<file path="src/rtl/fp_add_prep_pipe_if.sv">
// Valid/ready bus between the operand source, the FP add preparer and the adder/normaliser.
// The slave modport is the preparer's view; the master modport is the producer/consumer side.
`timescale 1ns/1ps
interface fp_add_prep_pipe_if #(
  parameter int EXP_W  = 8,
  parameter int FRAC_W = 23,
  parameter int TAG_W  = 4
);
  localparam int OP_W   = 1 + EXP_W + FRAC_W;
  localparam int MANT_W = 2 * FRAC_W + 4;

  logic              in_valid;
  logic              in_ready;
  logic [OP_W-1:0]   op_1;
  logic [OP_W-1:0]   op_2;
  logic              op_sub;
  logic [TAG_W-1:0]  in_tag;

  logic              out_valid;
  logic              out_ready;
  logic              nan_res;
  logic              inf_res;
  logic              legal;
  logic              res_sign;
  logic              eff_sub;
  logic [EXP_W-1:0]  exp_max;
  logic [MANT_W-1:0] mant_a;
  logic [MANT_W-1:0] mant_b;
  logic [TAG_W-1:0]  out_tag;

  modport slave (
    input  in_valid, op_1, op_2, op_sub, in_tag, out_ready,
    output in_ready, out_valid, nan_res, inf_res, legal, res_sign,
           eff_sub, exp_max, mant_a, mant_b, out_tag
  );

  modport master (
    output in_valid, op_1, op_2, op_sub, in_tag, out_ready,
    input  in_ready, out_valid, nan_res, inf_res, legal, res_sign,
           eff_sub, exp_max, mant_a, mant_b, out_tag
  );
endinterface

</file>
<file path="src/rtl/fp_add_prep_pipe.sv">
// Two-stage FP adder operand preparer: stage 1 decodes, classifies and orders the operands,
// stage 2 aligns the smaller significand with a sticky bit and registers all results.
`timescale 1ns/1ps
module fp_add_prep_pipe #(
  parameter int EXP_W  = 8,
  parameter int FRAC_W = 23,
  parameter int TAG_W  = 4
) (
  input  logic              clk,
  input  logic              rst_n,
  input  logic              flush,
  fp_add_prep_pipe_if.slave bus
);
  localparam int OP_W   = 1 + EXP_W + FRAC_W;
  localparam int SIG_W  = FRAC_W + 1;
  localparam int MANT_W = 2 * FRAC_W + 4;

  // ---------------- handshake ----------------
  logic adv1, adv2, accept, in_ready_int;
  logic rdy_q, rdy_d;
  logic s1_valid_q, s1_valid_d;
  logic out_valid_q, out_valid_d;

  // ---------------- per-operand decode ----------------
  logic [1:0][OP_W-1:0]   op_pk;
  logic [1:0][EXP_W-1:0]  ex_f;
  logic [1:0][EXP_W-1:0]  ex_e;
  logic [1:0][FRAC_W-1:0] fr_f;
  logic [1:0]             nan_f, inf_f, hid_f, zero_f;
  logic                   sign_1, sign_2e;

  assign op_pk   = {bus.op_2, bus.op_1};
  assign sign_1  = bus.op_1[OP_W-1];
  assign sign_2e = bus.op_2[OP_W-1] ^ bus.op_sub;

  for (genvar gi = 0; gi < 2; gi++) begin : g_dec
    assign ex_f[gi]   = op_pk[gi][OP_W-2:FRAC_W];
    assign fr_f[gi]   = op_pk[gi][FRAC_W-1:0];
    assign hid_f[gi]  = (ex_f[gi] != '0);
    assign ex_e[gi]   = hid_f[gi] ? ex_f[gi] : EXP_W'(1);
    assign nan_f[gi]  = (&ex_f[gi]) & (|fr_f[gi]);
    assign inf_f[gi]  = (&ex_f[gi]) & ~(|fr_f[gi]);
    assign zero_f[gi] = ~hid_f[gi] & ~(|fr_f[gi]);
  end

  // ---------------- stage 1 combinational ----------------
  logic [EXP_W+FRAC_W-1:0] key_1, key_2;
  logic                    swap, tie;
  logic                    c_nan, c_inf, c_sign, c_eff_sub;
  logic [EXP_W-1:0]        c_exp, c_del;
  logic [SIG_W-1:0]        c_sig_a, c_sig_b;

  always_comb begin
    key_1     = {ex_e[0], fr_f[0]};
    key_2     = {ex_e[1], fr_f[1]};
    swap      = (key_2 > key_1);
    tie       = (key_2 == key_1);
    c_eff_sub = sign_1 ^ sign_2e;
    c_nan     = (|nan_f) | (&inf_f & c_eff_sub);
    c_inf     = ~c_nan & (|inf_f);
    c_sign    = 1'b0;
    c_exp     = '0;
    c_del     = '0;
    c_sig_a   = '0;
    c_sig_b   = '0;
    if (c_nan) begin
      c_sign = 1'b0;
    end else if (c_inf) begin
      c_sign = inf_f[0] ? sign_1 : sign_2e;
    end else begin
      // Exact cancellation gives +0; two zeros of one sign keep that sign.
      if (tie && c_eff_sub)
        c_sign = 1'b0;
      else if ((&zero_f) && !c_eff_sub)
        c_sign = sign_1;
      else
        c_sign = swap ? sign_2e : sign_1;
      if (swap) begin
        c_exp   = ex_e[1];
        c_del   = ex_e[1] - ex_e[0];
        c_sig_a = {hid_f[1], fr_f[1]};
        c_sig_b = {hid_f[0], fr_f[0]};
      end else begin
        c_exp   = ex_e[0];
        c_del   = ex_e[0] - ex_e[1];
        c_sig_a = {hid_f[0], fr_f[0]};
        c_sig_b = {hid_f[1], fr_f[1]};
      end
    end
  end

  // ---------------- stage 1 registers ----------------
  logic             s1_nan_q, s1_nan_d;
  logic             s1_inf_q, s1_inf_d;
  logic             s1_sign_q, s1_sign_d;
  logic             s1_eff_sub_q, s1_eff_sub_d;
  logic [EXP_W-1:0] s1_exp_q, s1_exp_d;
  logic [EXP_W-1:0] s1_del_q, s1_del_d;
  logic [SIG_W-1:0] s1_sig_a_q, s1_sig_a_d;
  logic [SIG_W-1:0] s1_sig_b_q, s1_sig_b_d;
  logic [TAG_W-1:0] s1_tag_q, s1_tag_d;

  // ---------------- stage 2 alignment ----------------
  logic [MANT_W-1:0] full_a, full_b, shift_b, lost_mask;
  logic [31:0]       del_ext;

  assign del_ext = 32'(s1_del_q);
  assign full_a  = {2'b00, s1_sig_a_q, {SIG_W{1'b0}}};
  assign full_b  = {2'b00, s1_sig_b_q, {SIG_W{1'b0}}};

  // Bit gi of B falls off the bottom whenever the shift distance exceeds gi.
  for (genvar gi = 0; gi < MANT_W; gi++) begin : g_lost
    assign lost_mask[gi] = (del_ext > 32'(gi));
  end

  always_comb begin
    shift_b = '0;
    if (del_ext >= 32'(MANT_W)) begin
      shift_b = {{(MANT_W-1){1'b0}}, |s1_sig_b_q};
    end else begin
      shift_b    = full_b >> del_ext;
      shift_b[0] = shift_b[0] | (|(full_b & lost_mask));
    end
  end

  // ---------------- stage 2 registers ----------------
  logic              o_nan_q, o_nan_d;
  logic              o_inf_q, o_inf_d;
  logic              o_legal_q, o_legal_d;
  logic              o_sign_q, o_sign_d;
  logic              o_eff_sub_q, o_eff_sub_d;
  logic [EXP_W-1:0]  o_exp_q, o_exp_d;
  logic [MANT_W-1:0] o_mant_a_q, o_mant_a_d;
  logic [MANT_W-1:0] o_mant_b_q, o_mant_b_d;
  logic [TAG_W-1:0]  o_tag_q, o_tag_d;

  assign adv2         = ~out_valid_q | bus.out_ready;
  assign adv1         = ~s1_valid_q | adv2;
  assign in_ready_int = rdy_q & adv1 & ~flush;
  assign accept       = bus.in_valid & in_ready_int;

  always_comb begin
    rdy_d        = 1'b1;
    s1_valid_d   = s1_valid_q;
    out_valid_d  = out_valid_q;
    s1_nan_d     = s1_nan_q;
    s1_inf_d     = s1_inf_q;
    s1_sign_d    = s1_sign_q;
    s1_eff_sub_d = s1_eff_sub_q;
    s1_exp_d     = s1_exp_q;
    s1_del_d     = s1_del_q;
    s1_sig_a_d   = s1_sig_a_q;
    s1_sig_b_d   = s1_sig_b_q;
    s1_tag_d     = s1_tag_q;
    o_nan_d      = o_nan_q;
    o_inf_d      = o_inf_q;
    o_legal_d    = o_legal_q;
    o_sign_d     = o_sign_q;
    o_eff_sub_d  = o_eff_sub_q;
    o_exp_d      = o_exp_q;
    o_mant_a_d   = o_mant_a_q;
    o_mant_b_d   = o_mant_b_q;
    o_tag_d      = o_tag_q;

    if (adv1) s1_valid_d = accept;
    if (adv2) out_valid_d = s1_valid_q;
    if (flush) begin
      s1_valid_d  = 1'b0;
      out_valid_d = 1'b0;
    end

    if (accept) begin
      s1_nan_d     = c_nan;
      s1_inf_d     = c_inf;
      s1_sign_d    = c_sign;
      s1_eff_sub_d = c_eff_sub;
      s1_exp_d     = c_exp;
      s1_del_d     = c_del;
      s1_sig_a_d   = c_sig_a;
      s1_sig_b_d   = c_sig_b;
      s1_tag_d     = bus.in_tag;
    end

    // Illegal results already carry zero significands and exponent from stage 1.
    if (adv2 && s1_valid_q) begin
      o_nan_d     = s1_nan_q;
      o_inf_d     = s1_inf_q;
      o_legal_d   = ~s1_nan_q & ~s1_inf_q;
      o_sign_d    = s1_sign_q;
      o_eff_sub_d = s1_eff_sub_q;
      o_exp_d     = s1_exp_q;
      o_mant_a_d  = full_a;
      o_mant_b_d  = shift_b;
      o_tag_d     = s1_tag_q;
    end
  end

  always_ff @(posedge clk or negedge rst_n) begin
    if (!rst_n) begin
      rdy_q        <= 1'b0;
      s1_valid_q   <= 1'b0;
      out_valid_q  <= 1'b0;
      s1_nan_q     <= 1'b0;
      s1_inf_q     <= 1'b0;
      s1_sign_q    <= 1'b0;
      s1_eff_sub_q <= 1'b0;
      s1_exp_q     <= '0;
      s1_del_q     <= '0;
      s1_sig_a_q   <= '0;
      s1_sig_b_q   <= '0;
      s1_tag_q     <= '0;
      o_nan_q      <= 1'b0;
      o_inf_q      <= 1'b0;
      o_legal_q    <= 1'b0;
      o_sign_q     <= 1'b0;
      o_eff_sub_q  <= 1'b0;
      o_exp_q      <= '0;
      o_mant_a_q   <= '0;
      o_mant_b_q   <= '0;
      o_tag_q      <= '0;
    end else begin
      rdy_q        <= rdy_d;
      s1_valid_q   <= s1_valid_d;
      out_valid_q  <= out_valid_d;
      s1_nan_q     <= s1_nan_d;
      s1_inf_q     <= s1_inf_d;
      s1_sign_q    <= s1_sign_d;
      s1_eff_sub_q <= s1_eff_sub_d;
      s1_exp_q     <= s1_exp_d;
      s1_del_q     <= s1_del_d;
      s1_sig_a_q   <= s1_sig_a_d;
      s1_sig_b_q   <= s1_sig_b_d;
      s1_tag_q     <= s1_tag_d;
      o_nan_q      <= o_nan_d;
      o_inf_q      <= o_inf_d;
      o_legal_q    <= o_legal_d;
      o_sign_q     <= o_sign_d;
      o_eff_sub_q  <= o_eff_sub_d;
      o_exp_q      <= o_exp_d;
      o_mant_a_q   <= o_mant_a_d;
      o_mant_b_q   <= o_mant_b_d;
      o_tag_q      <= o_tag_d;
    end
  end

  assign bus.in_ready  = in_ready_int;
  assign bus.out_valid = out_valid_q;
  assign bus.nan_res   = o_nan_q;
  assign bus.inf_res   = o_inf_q;
  assign bus.legal     = o_legal_q;
  assign bus.res_sign  = o_sign_q;
  assign bus.eff_sub   = o_eff_sub_q;
  assign bus.exp_max   = o_exp_q;
  assign bus.mant_a    = o_mant_a_q;
  assign bus.mant_b    = o_mant_b_q;
  assign bus.out_tag   = o_tag_q;
endmodule

</file>
<file path="src/flat_wrapper.sv">
// flat-port wrapper written by rule: the top's interface ports become plain ports
module fp_add_prep_pipe_flat 
#(
  parameter int EXP_W  = 8,
  parameter int FRAC_W = 23,
  parameter int TAG_W  = 4
)
  (clk, rst_n, flush, bus_in_valid, bus_op_1, bus_op_2, bus_op_sub, bus_in_tag, bus_out_ready, bus_in_ready, bus_out_valid, bus_nan_res, bus_inf_res, bus_legal, bus_res_sign, bus_eff_sub, bus_exp_max, bus_mant_a, bus_mant_b, bus_out_tag);
  fp_add_prep_pipe_if #(.EXP_W(EXP_W), .FRAC_W(FRAC_W), .TAG_W(TAG_W)) bus_i ();
  input  logic clk;
  input  logic rst_n;
  input  logic flush;
  input wire logic [$bits(bus_i.in_valid)-1:0] bus_in_valid;
  input wire logic [$bits(bus_i.op_1)-1:0] bus_op_1;
  input wire logic [$bits(bus_i.op_2)-1:0] bus_op_2;
  input wire logic [$bits(bus_i.op_sub)-1:0] bus_op_sub;
  input wire logic [$bits(bus_i.in_tag)-1:0] bus_in_tag;
  input wire logic [$bits(bus_i.out_ready)-1:0] bus_out_ready;
  output wire logic [$bits(bus_i.in_ready)-1:0] bus_in_ready;
  output wire logic [$bits(bus_i.out_valid)-1:0] bus_out_valid;
  output wire logic [$bits(bus_i.nan_res)-1:0] bus_nan_res;
  output wire logic [$bits(bus_i.inf_res)-1:0] bus_inf_res;
  output wire logic [$bits(bus_i.legal)-1:0] bus_legal;
  output wire logic [$bits(bus_i.res_sign)-1:0] bus_res_sign;
  output wire logic [$bits(bus_i.eff_sub)-1:0] bus_eff_sub;
  output wire logic [$bits(bus_i.exp_max)-1:0] bus_exp_max;
  output wire logic [$bits(bus_i.mant_a)-1:0] bus_mant_a;
  output wire logic [$bits(bus_i.mant_b)-1:0] bus_mant_b;
  output wire logic [$bits(bus_i.out_tag)-1:0] bus_out_tag;
  assign bus_i.in_valid = bus_in_valid;
  assign bus_i.op_1 = bus_op_1;
  assign bus_i.op_2 = bus_op_2;
  assign bus_i.op_sub = bus_op_sub;
  assign bus_i.in_tag = bus_in_tag;
  assign bus_i.out_ready = bus_out_ready;
  assign bus_in_ready = bus_i.in_ready;
  assign bus_out_valid = bus_i.out_valid;
  assign bus_nan_res = bus_i.nan_res;
  assign bus_inf_res = bus_i.inf_res;
  assign bus_legal = bus_i.legal;
  assign bus_res_sign = bus_i.res_sign;
  assign bus_eff_sub = bus_i.eff_sub;
  assign bus_exp_max = bus_i.exp_max;
  assign bus_mant_a = bus_i.mant_a;
  assign bus_mant_b = bus_i.mant_b;
  assign bus_out_tag = bus_i.out_tag;
  fp_add_prep_pipe #(.EXP_W(EXP_W), .FRAC_W(FRAC_W), .TAG_W(TAG_W)) u_core (.clk(clk), .rst_n(rst_n), .flush(flush), .bus(bus_i));
endmodule
</file>
<file path="config.mk">
export PLATFORM = ihp-sg13g2
export DESIGN_NAME = fp_add_prep_pipe_flat
export DESIGN_NICKNAME = d
export VERILOG_FILES = /design/src/rtl/fp_add_prep_pipe_if.sv /design/src/rtl/fp_add_prep_pipe.sv /design/src/flat_wrapper.sv
export SDC_FILE = /design/constraint.sdc
export NUM_CORES = 1
export LEC_CHECK = 0
export BUFFER_PORTS_ARGS = -buffer_cell sg13g2_buf_2
export CAP_MARGIN = 20
export CORE_MARGIN = 20
export CORE_UTILIZATION = 40
export CTS_BUF_LIST = sg13g2_buf_8 sg13g2_buf_16
export CTS_CLUSTER_DIAMETER = 60
export DETAILED_ROUTE_END_ITERATION = 6
export PLACE_DENSITY_LB_ADDON = 0.15
export SLEW_MARGIN = 20
export SYNTH_ARGS = -nofsm -noshare
export SYNTH_HDL_FRONTEND = slang
export SYNTH_SLANG_ARGS = --single-unit
</file>
<file path="constraint.sdc">
create_clock -name clk -period 2.08 [get_ports clk]
set_input_delay 0.416 -clock clk [delete_from_list [all_inputs] [get_ports clk]]
set_output_delay 0.416 -clock clk [all_outputs]
set_load 0.01 [all_outputs]
</file>
==> results <==
- The flow ran to the end, but the final reports show violations.
- The checks that failed: fanout limit.
- The worst-case reg-to-reg path depth is 10.
- The number of endpoints with negative hold slack in the final report is 0.
- The power density of the placed cells is 516.0 nW/um2.
- Together, buffers and inverters on the worst path number 2.
- For this run, the number of Yosys warnings is 1.
- Buffers placed on the I/O ports in this run total 164.
- The cell class contributing the biggest share of worst-path delay is simple AND/OR/NAND/NOR gates.
- The floorplan has 56 rows.
- The inserted tap cell count is 0.
- From synthesis to final layout, the design area changed by 23.50%.
- In this run the vertical extent of the chip is 256.8 um.
- The portion of the post-synthesis area used by sequential elements is 0.4273.
- In this run the worst path has a maximum fanout of 4.
- After the last flow step, the layout net total stands at 1667.
- The buffer levels on the longest clock path is 3.
- The final worst clock skew is 0.02276 ns.
- Dividing the synthesized area by the synthesized cell count gives 15.80 um2.
- The cell with the most instances after synthesis is sg13g2_dfrbpq_1.
- The via count of the first global-routing pass is 10314.
- Setup repair after global routing left no endpoint under its margin.
- The fraction of final layout cells with drive strength greater than 1 is 0.1718.
- Based on the critical path, the design can be clocked at up to 507.3 MHz.
- The max-slew violation total from the final report came to 0.
- For this design, the slowest cell found on the critical path is sg13g2_or4_1.
- The path category of the worst min-delay check is in -> reg.
- The initial utilization of the core area, before any placement, comes to 0.4104.
- Dividing the detail-routed wire length by the instance count gives 29.16 um.
- Measured along the x axis, the die boundary spans 256.8 um.
- The max-fanout violation count was 1.
- Using the TritonRoute via totals, the vias-per-cell ratio works out to 6.149.
- The total power of the final layout is 11990 uW.
- By instance count, the cell type seen most on the critical path is sg13g2_a221oi_1.
- Across the VDD grid, the largest voltage drop is 11.33 mV.
- In this design, the stage delay of the slowest critical-path cell is 0.27 ns.
- The number of distinct standard cells referenced by the synthesized netlist is 39.
- The count of nets left with antenna violations once routing finished came out at 0.
- The number of sinks on the clock net is 164.
- In the post-synthesis netlist, the biggest area contributors are sg13g2_dfrbpq_1 43%, sg13g2_mux2_1 10%, sg13g2_a22oi_1 6.4%.
- The arrival time of data at the critical path endpoint is 2.23 ns.
- Dividing the final minimum period by the clock period gives 0.9478.
- Counting every instance in the synthesized netlist gives 1190.
- The cell type with the largest total area after synthesis is sg13g2_dfrbpq_1.
- The worst setup path is captured at a register.
- Across every metal layer, demand over resource in global routing totals 0.09196.
- The H-tree generated during clock tree synthesis spans 5 levels.
- The worst hold path was traced through 2 stages.
- The fraction of post-synthesis cell area in the top cell type by area is 0.4273.
- The worst hold slack is 0.1667 ns.
- At the pin with the least slew margin, the transition time is 0.4431 ns.
- Setup violations remaining at the end of the flow were counted as 0.
- By count the netlist is led by 164 x sg13g2_dfrbpq_1, 120 x sg13g2_buf_1, 111 x sg13g2_a22oi_1, 111 x sg13g2_inv_1, 107 x sg13g2_o21ai_1.
- The kind of start point of the critical path is an input port.
- After clock tree synthesis, the clock-pin slew on the worst setup and hold paths is 0.03 ns.
- In the final timing run, aggregate negative setup slack is 0 ns.
- The count of antenna diodes in the layout is 0.
- The initial antenna violation count is 0.
- The number of design-rule violations left by the first detailed-router iteration is 443.
- The aggregate routed wire length is 46.51 mm.
- The most common flop cell mapped by yosys is sg13g2_dfrbpq_1.
- The full die area is 65960 um2.
- The placer congestion estimate is 0.5497.
- The number of DRC violations after detailed routing is 0.
- The clock insertion delay at the later pin of the skew report is 0.38 ns.
- 193 I/O pins were placed.
- The remaining global-route overflow is 0.
- The HPWL after detailed placement is 37.91 mm.
- The number of cells on the critical path is 14.
- The floorplan step defined a core boundary enclosing 45820 um2.
- The leakage power summed over all cells is 1.538 uW.
- The count of max-cap constraint violations is 0.
- The global-route wire length before repair is 70.19 mm.
- For this run, the detailed router's first-pass iteration total came to 5.
- The shortest clock period the worst path allows after layout is 1.971 ns.
- In this run the tightest slew margin relative to its limit is 0.8233.
- The area of the mapped netlist is 18810 um2.
- Data on the critical path is required at its endpoint by 2.34 ns.
- The routed layout has 9808 vias.
- The worst setup path is of the in -> reg kind.
- In this run, synthesis produced a sequential element count of 164.
- The maximum number of pins on one net before global-route repair is 17.
- TritonCTS built the clock tree.
- CTS placed an instance of sg13g2_buf_8 at the clock tree root.
- In this run, CTS created clock tree buffers numbering 49.
- The utilization after layout is 0.5069.
- Walking the worst path, the cells encountered are buf_2 > xnor2_1 > nand4_1 > or4_1 > nor4_2 > or2_1 > a221oi_1 > buf_2 > a21o_1 > nor2_2 > a21oi_1 > a221oi_1 > a221oi_1 > or3_1.
==> what timing repair did <==
action,CTS,global route
endpoints found under the hold margin,0,0
setup buffers,0,2
endpoints found under the setup margin,0,53
hold buffers,0,0
resized for setup,0,4
==> flip-flops by register name, summed over array words and instances, names as in the netlist, 4 cells and up <==
register and flops:
u_core.bus.exp_max 8, u_core.s1_tag_q 4, u_core.s1_exp_q 8, u_core.s1_sig_a_q 24
u_core.s1_sig_b_q 24, u_core.s1_del_q 8, u_core.bus.mant_b 48, u_core.bus.out_tag 4
u_core.bus.mant_a 24
==> per-stage QoR <==
| step | cells | instance area, um2 | setup WS, ns |
|---|---|---|---|
| 2_1_floorplan | 1217 | 19070 | -0.1023 |
| 3_3_place_gp | 1538 | 21640 | -0.2922 |
| 3_5_place_dp | 1540 | 21650 | -0.3425 |
| 4_1_cts | 1593 | 23180 | 0.06076 |
| 5_1_grt | 1595 | 23230 | 0.005319 |
| 6_report | 1595 | 23230 | 0.1086 |
==> cells by family after synthesis <==
logic type	Yosys count	share of synthesized area
simple gates	321	0.1493
compound gates	298	0.1622
buf+inv	255	0.1007
flops	164	0.4273
mux	123	0.1389
xor+xnor	27	0.02084
other cells	2	0.0007720
==> cells in the final DEF (no fill, tap or decap), types with 23 or more instances in the layout <==
cell	n
sg13g2_a21oi_1	48
sg13g2_a22oi_1	111
sg13g2_buf_1	255
sg13g2_buf_2	198
sg13g2_buf_8	43
sg13g2_dfrbpq_1	164
sg13g2_inv_1	115
sg13g2_mux2_1	104
sg13g2_nand2_1	98
sg13g2_nand2b_1	32
sg13g2_nor2_1	46
sg13g2_nor2b_1	43
sg13g2_o21ai_1	107
sg13g2_tielo	28
sg13g2_xnor2_1	23
==> worst paths after layout <==
check / startpoint / endpoint / slack [ns]
worst min register to register: u_core.bus.mant_b[22]$_DFFE_PN0P_ / u_core.bus.mant_b[22]$_DFFE_PN0P_ / 0.28
worst max register to register: u_core.s1_del_q[0]$_DFFE_PN0P_ / u_core.bus.mant_b[0]$_DFFE_PN0P_ / 0.35
max in group asynchronous: rst_n / u_core.bus.mant_b[15]$_DFFE_PN0P_ / 1.13
min in group asynchronous: rst_n / u_core.bus.mant_b[17]$_DFFE_PN0P_ / 0.33
worst max-delay path: bus_op_2[25] / u_core.s1_del_q[5]$_DFFE_PN0P_ / 0.11
worst min-delay path: flush / u_core.bus.out_valid$_DFFE_PN0P_ / 0.17
==> report_power, final <==
group / total, uW / switching (uW) / internal, uW
sequential: 5630 / 353 / 5270
clock: 3380 / 1090 / 2290
combinational: 2980 / 1540 / 1440
total: 12000 / 2980 / 9000
==> area by class of cell <==
type	count	area [um2]
clock buffer	49	1504
multi-input combinational	769	8881
inverter	111	604.2
fill	2734	22600
clock inverter	4	21.77
timing repair buffer	469	3970
tie	29	210.5
sequential	164	8034
==> worst register-to-register path, stage by stage, from the launching register on <==
cell and delay [ns]:
sg13g2_dfrbpq_1 0.26, sg13g2_buf_1 0.22, sg13g2_buf_1 0.22, sg13g2_nor2_1 0.08, sg13g2_nor3_1 0.25, sg13g2_mux2_1 0.20, sg13g2_and2_1 0.12, sg13g2_nand2_1 0.06
sg13g2_nand2_1 0.04, sg13g2_a221oi_1 0.04, sg13g2_a22oi_1 0.09
==> layer usage <==
| layer | up-vias | share of wire | global-route usage | wire [um] |
|---|---|---|---|---|
| Metal5 | - | 0.0011 | 0 | 50 |
| Metal4 | 4 | 0.045 | 0.005031 | 2082 |
| Metal3 | 255 | 0.47 | 0.1559 | 21860 |
| Metal2 | 4505 | 0.48 | 0.2131 | 22510 |
| Metal1 | 5044 | - | - | - |
Note: power is estimated with default switching activity, not from simulation.
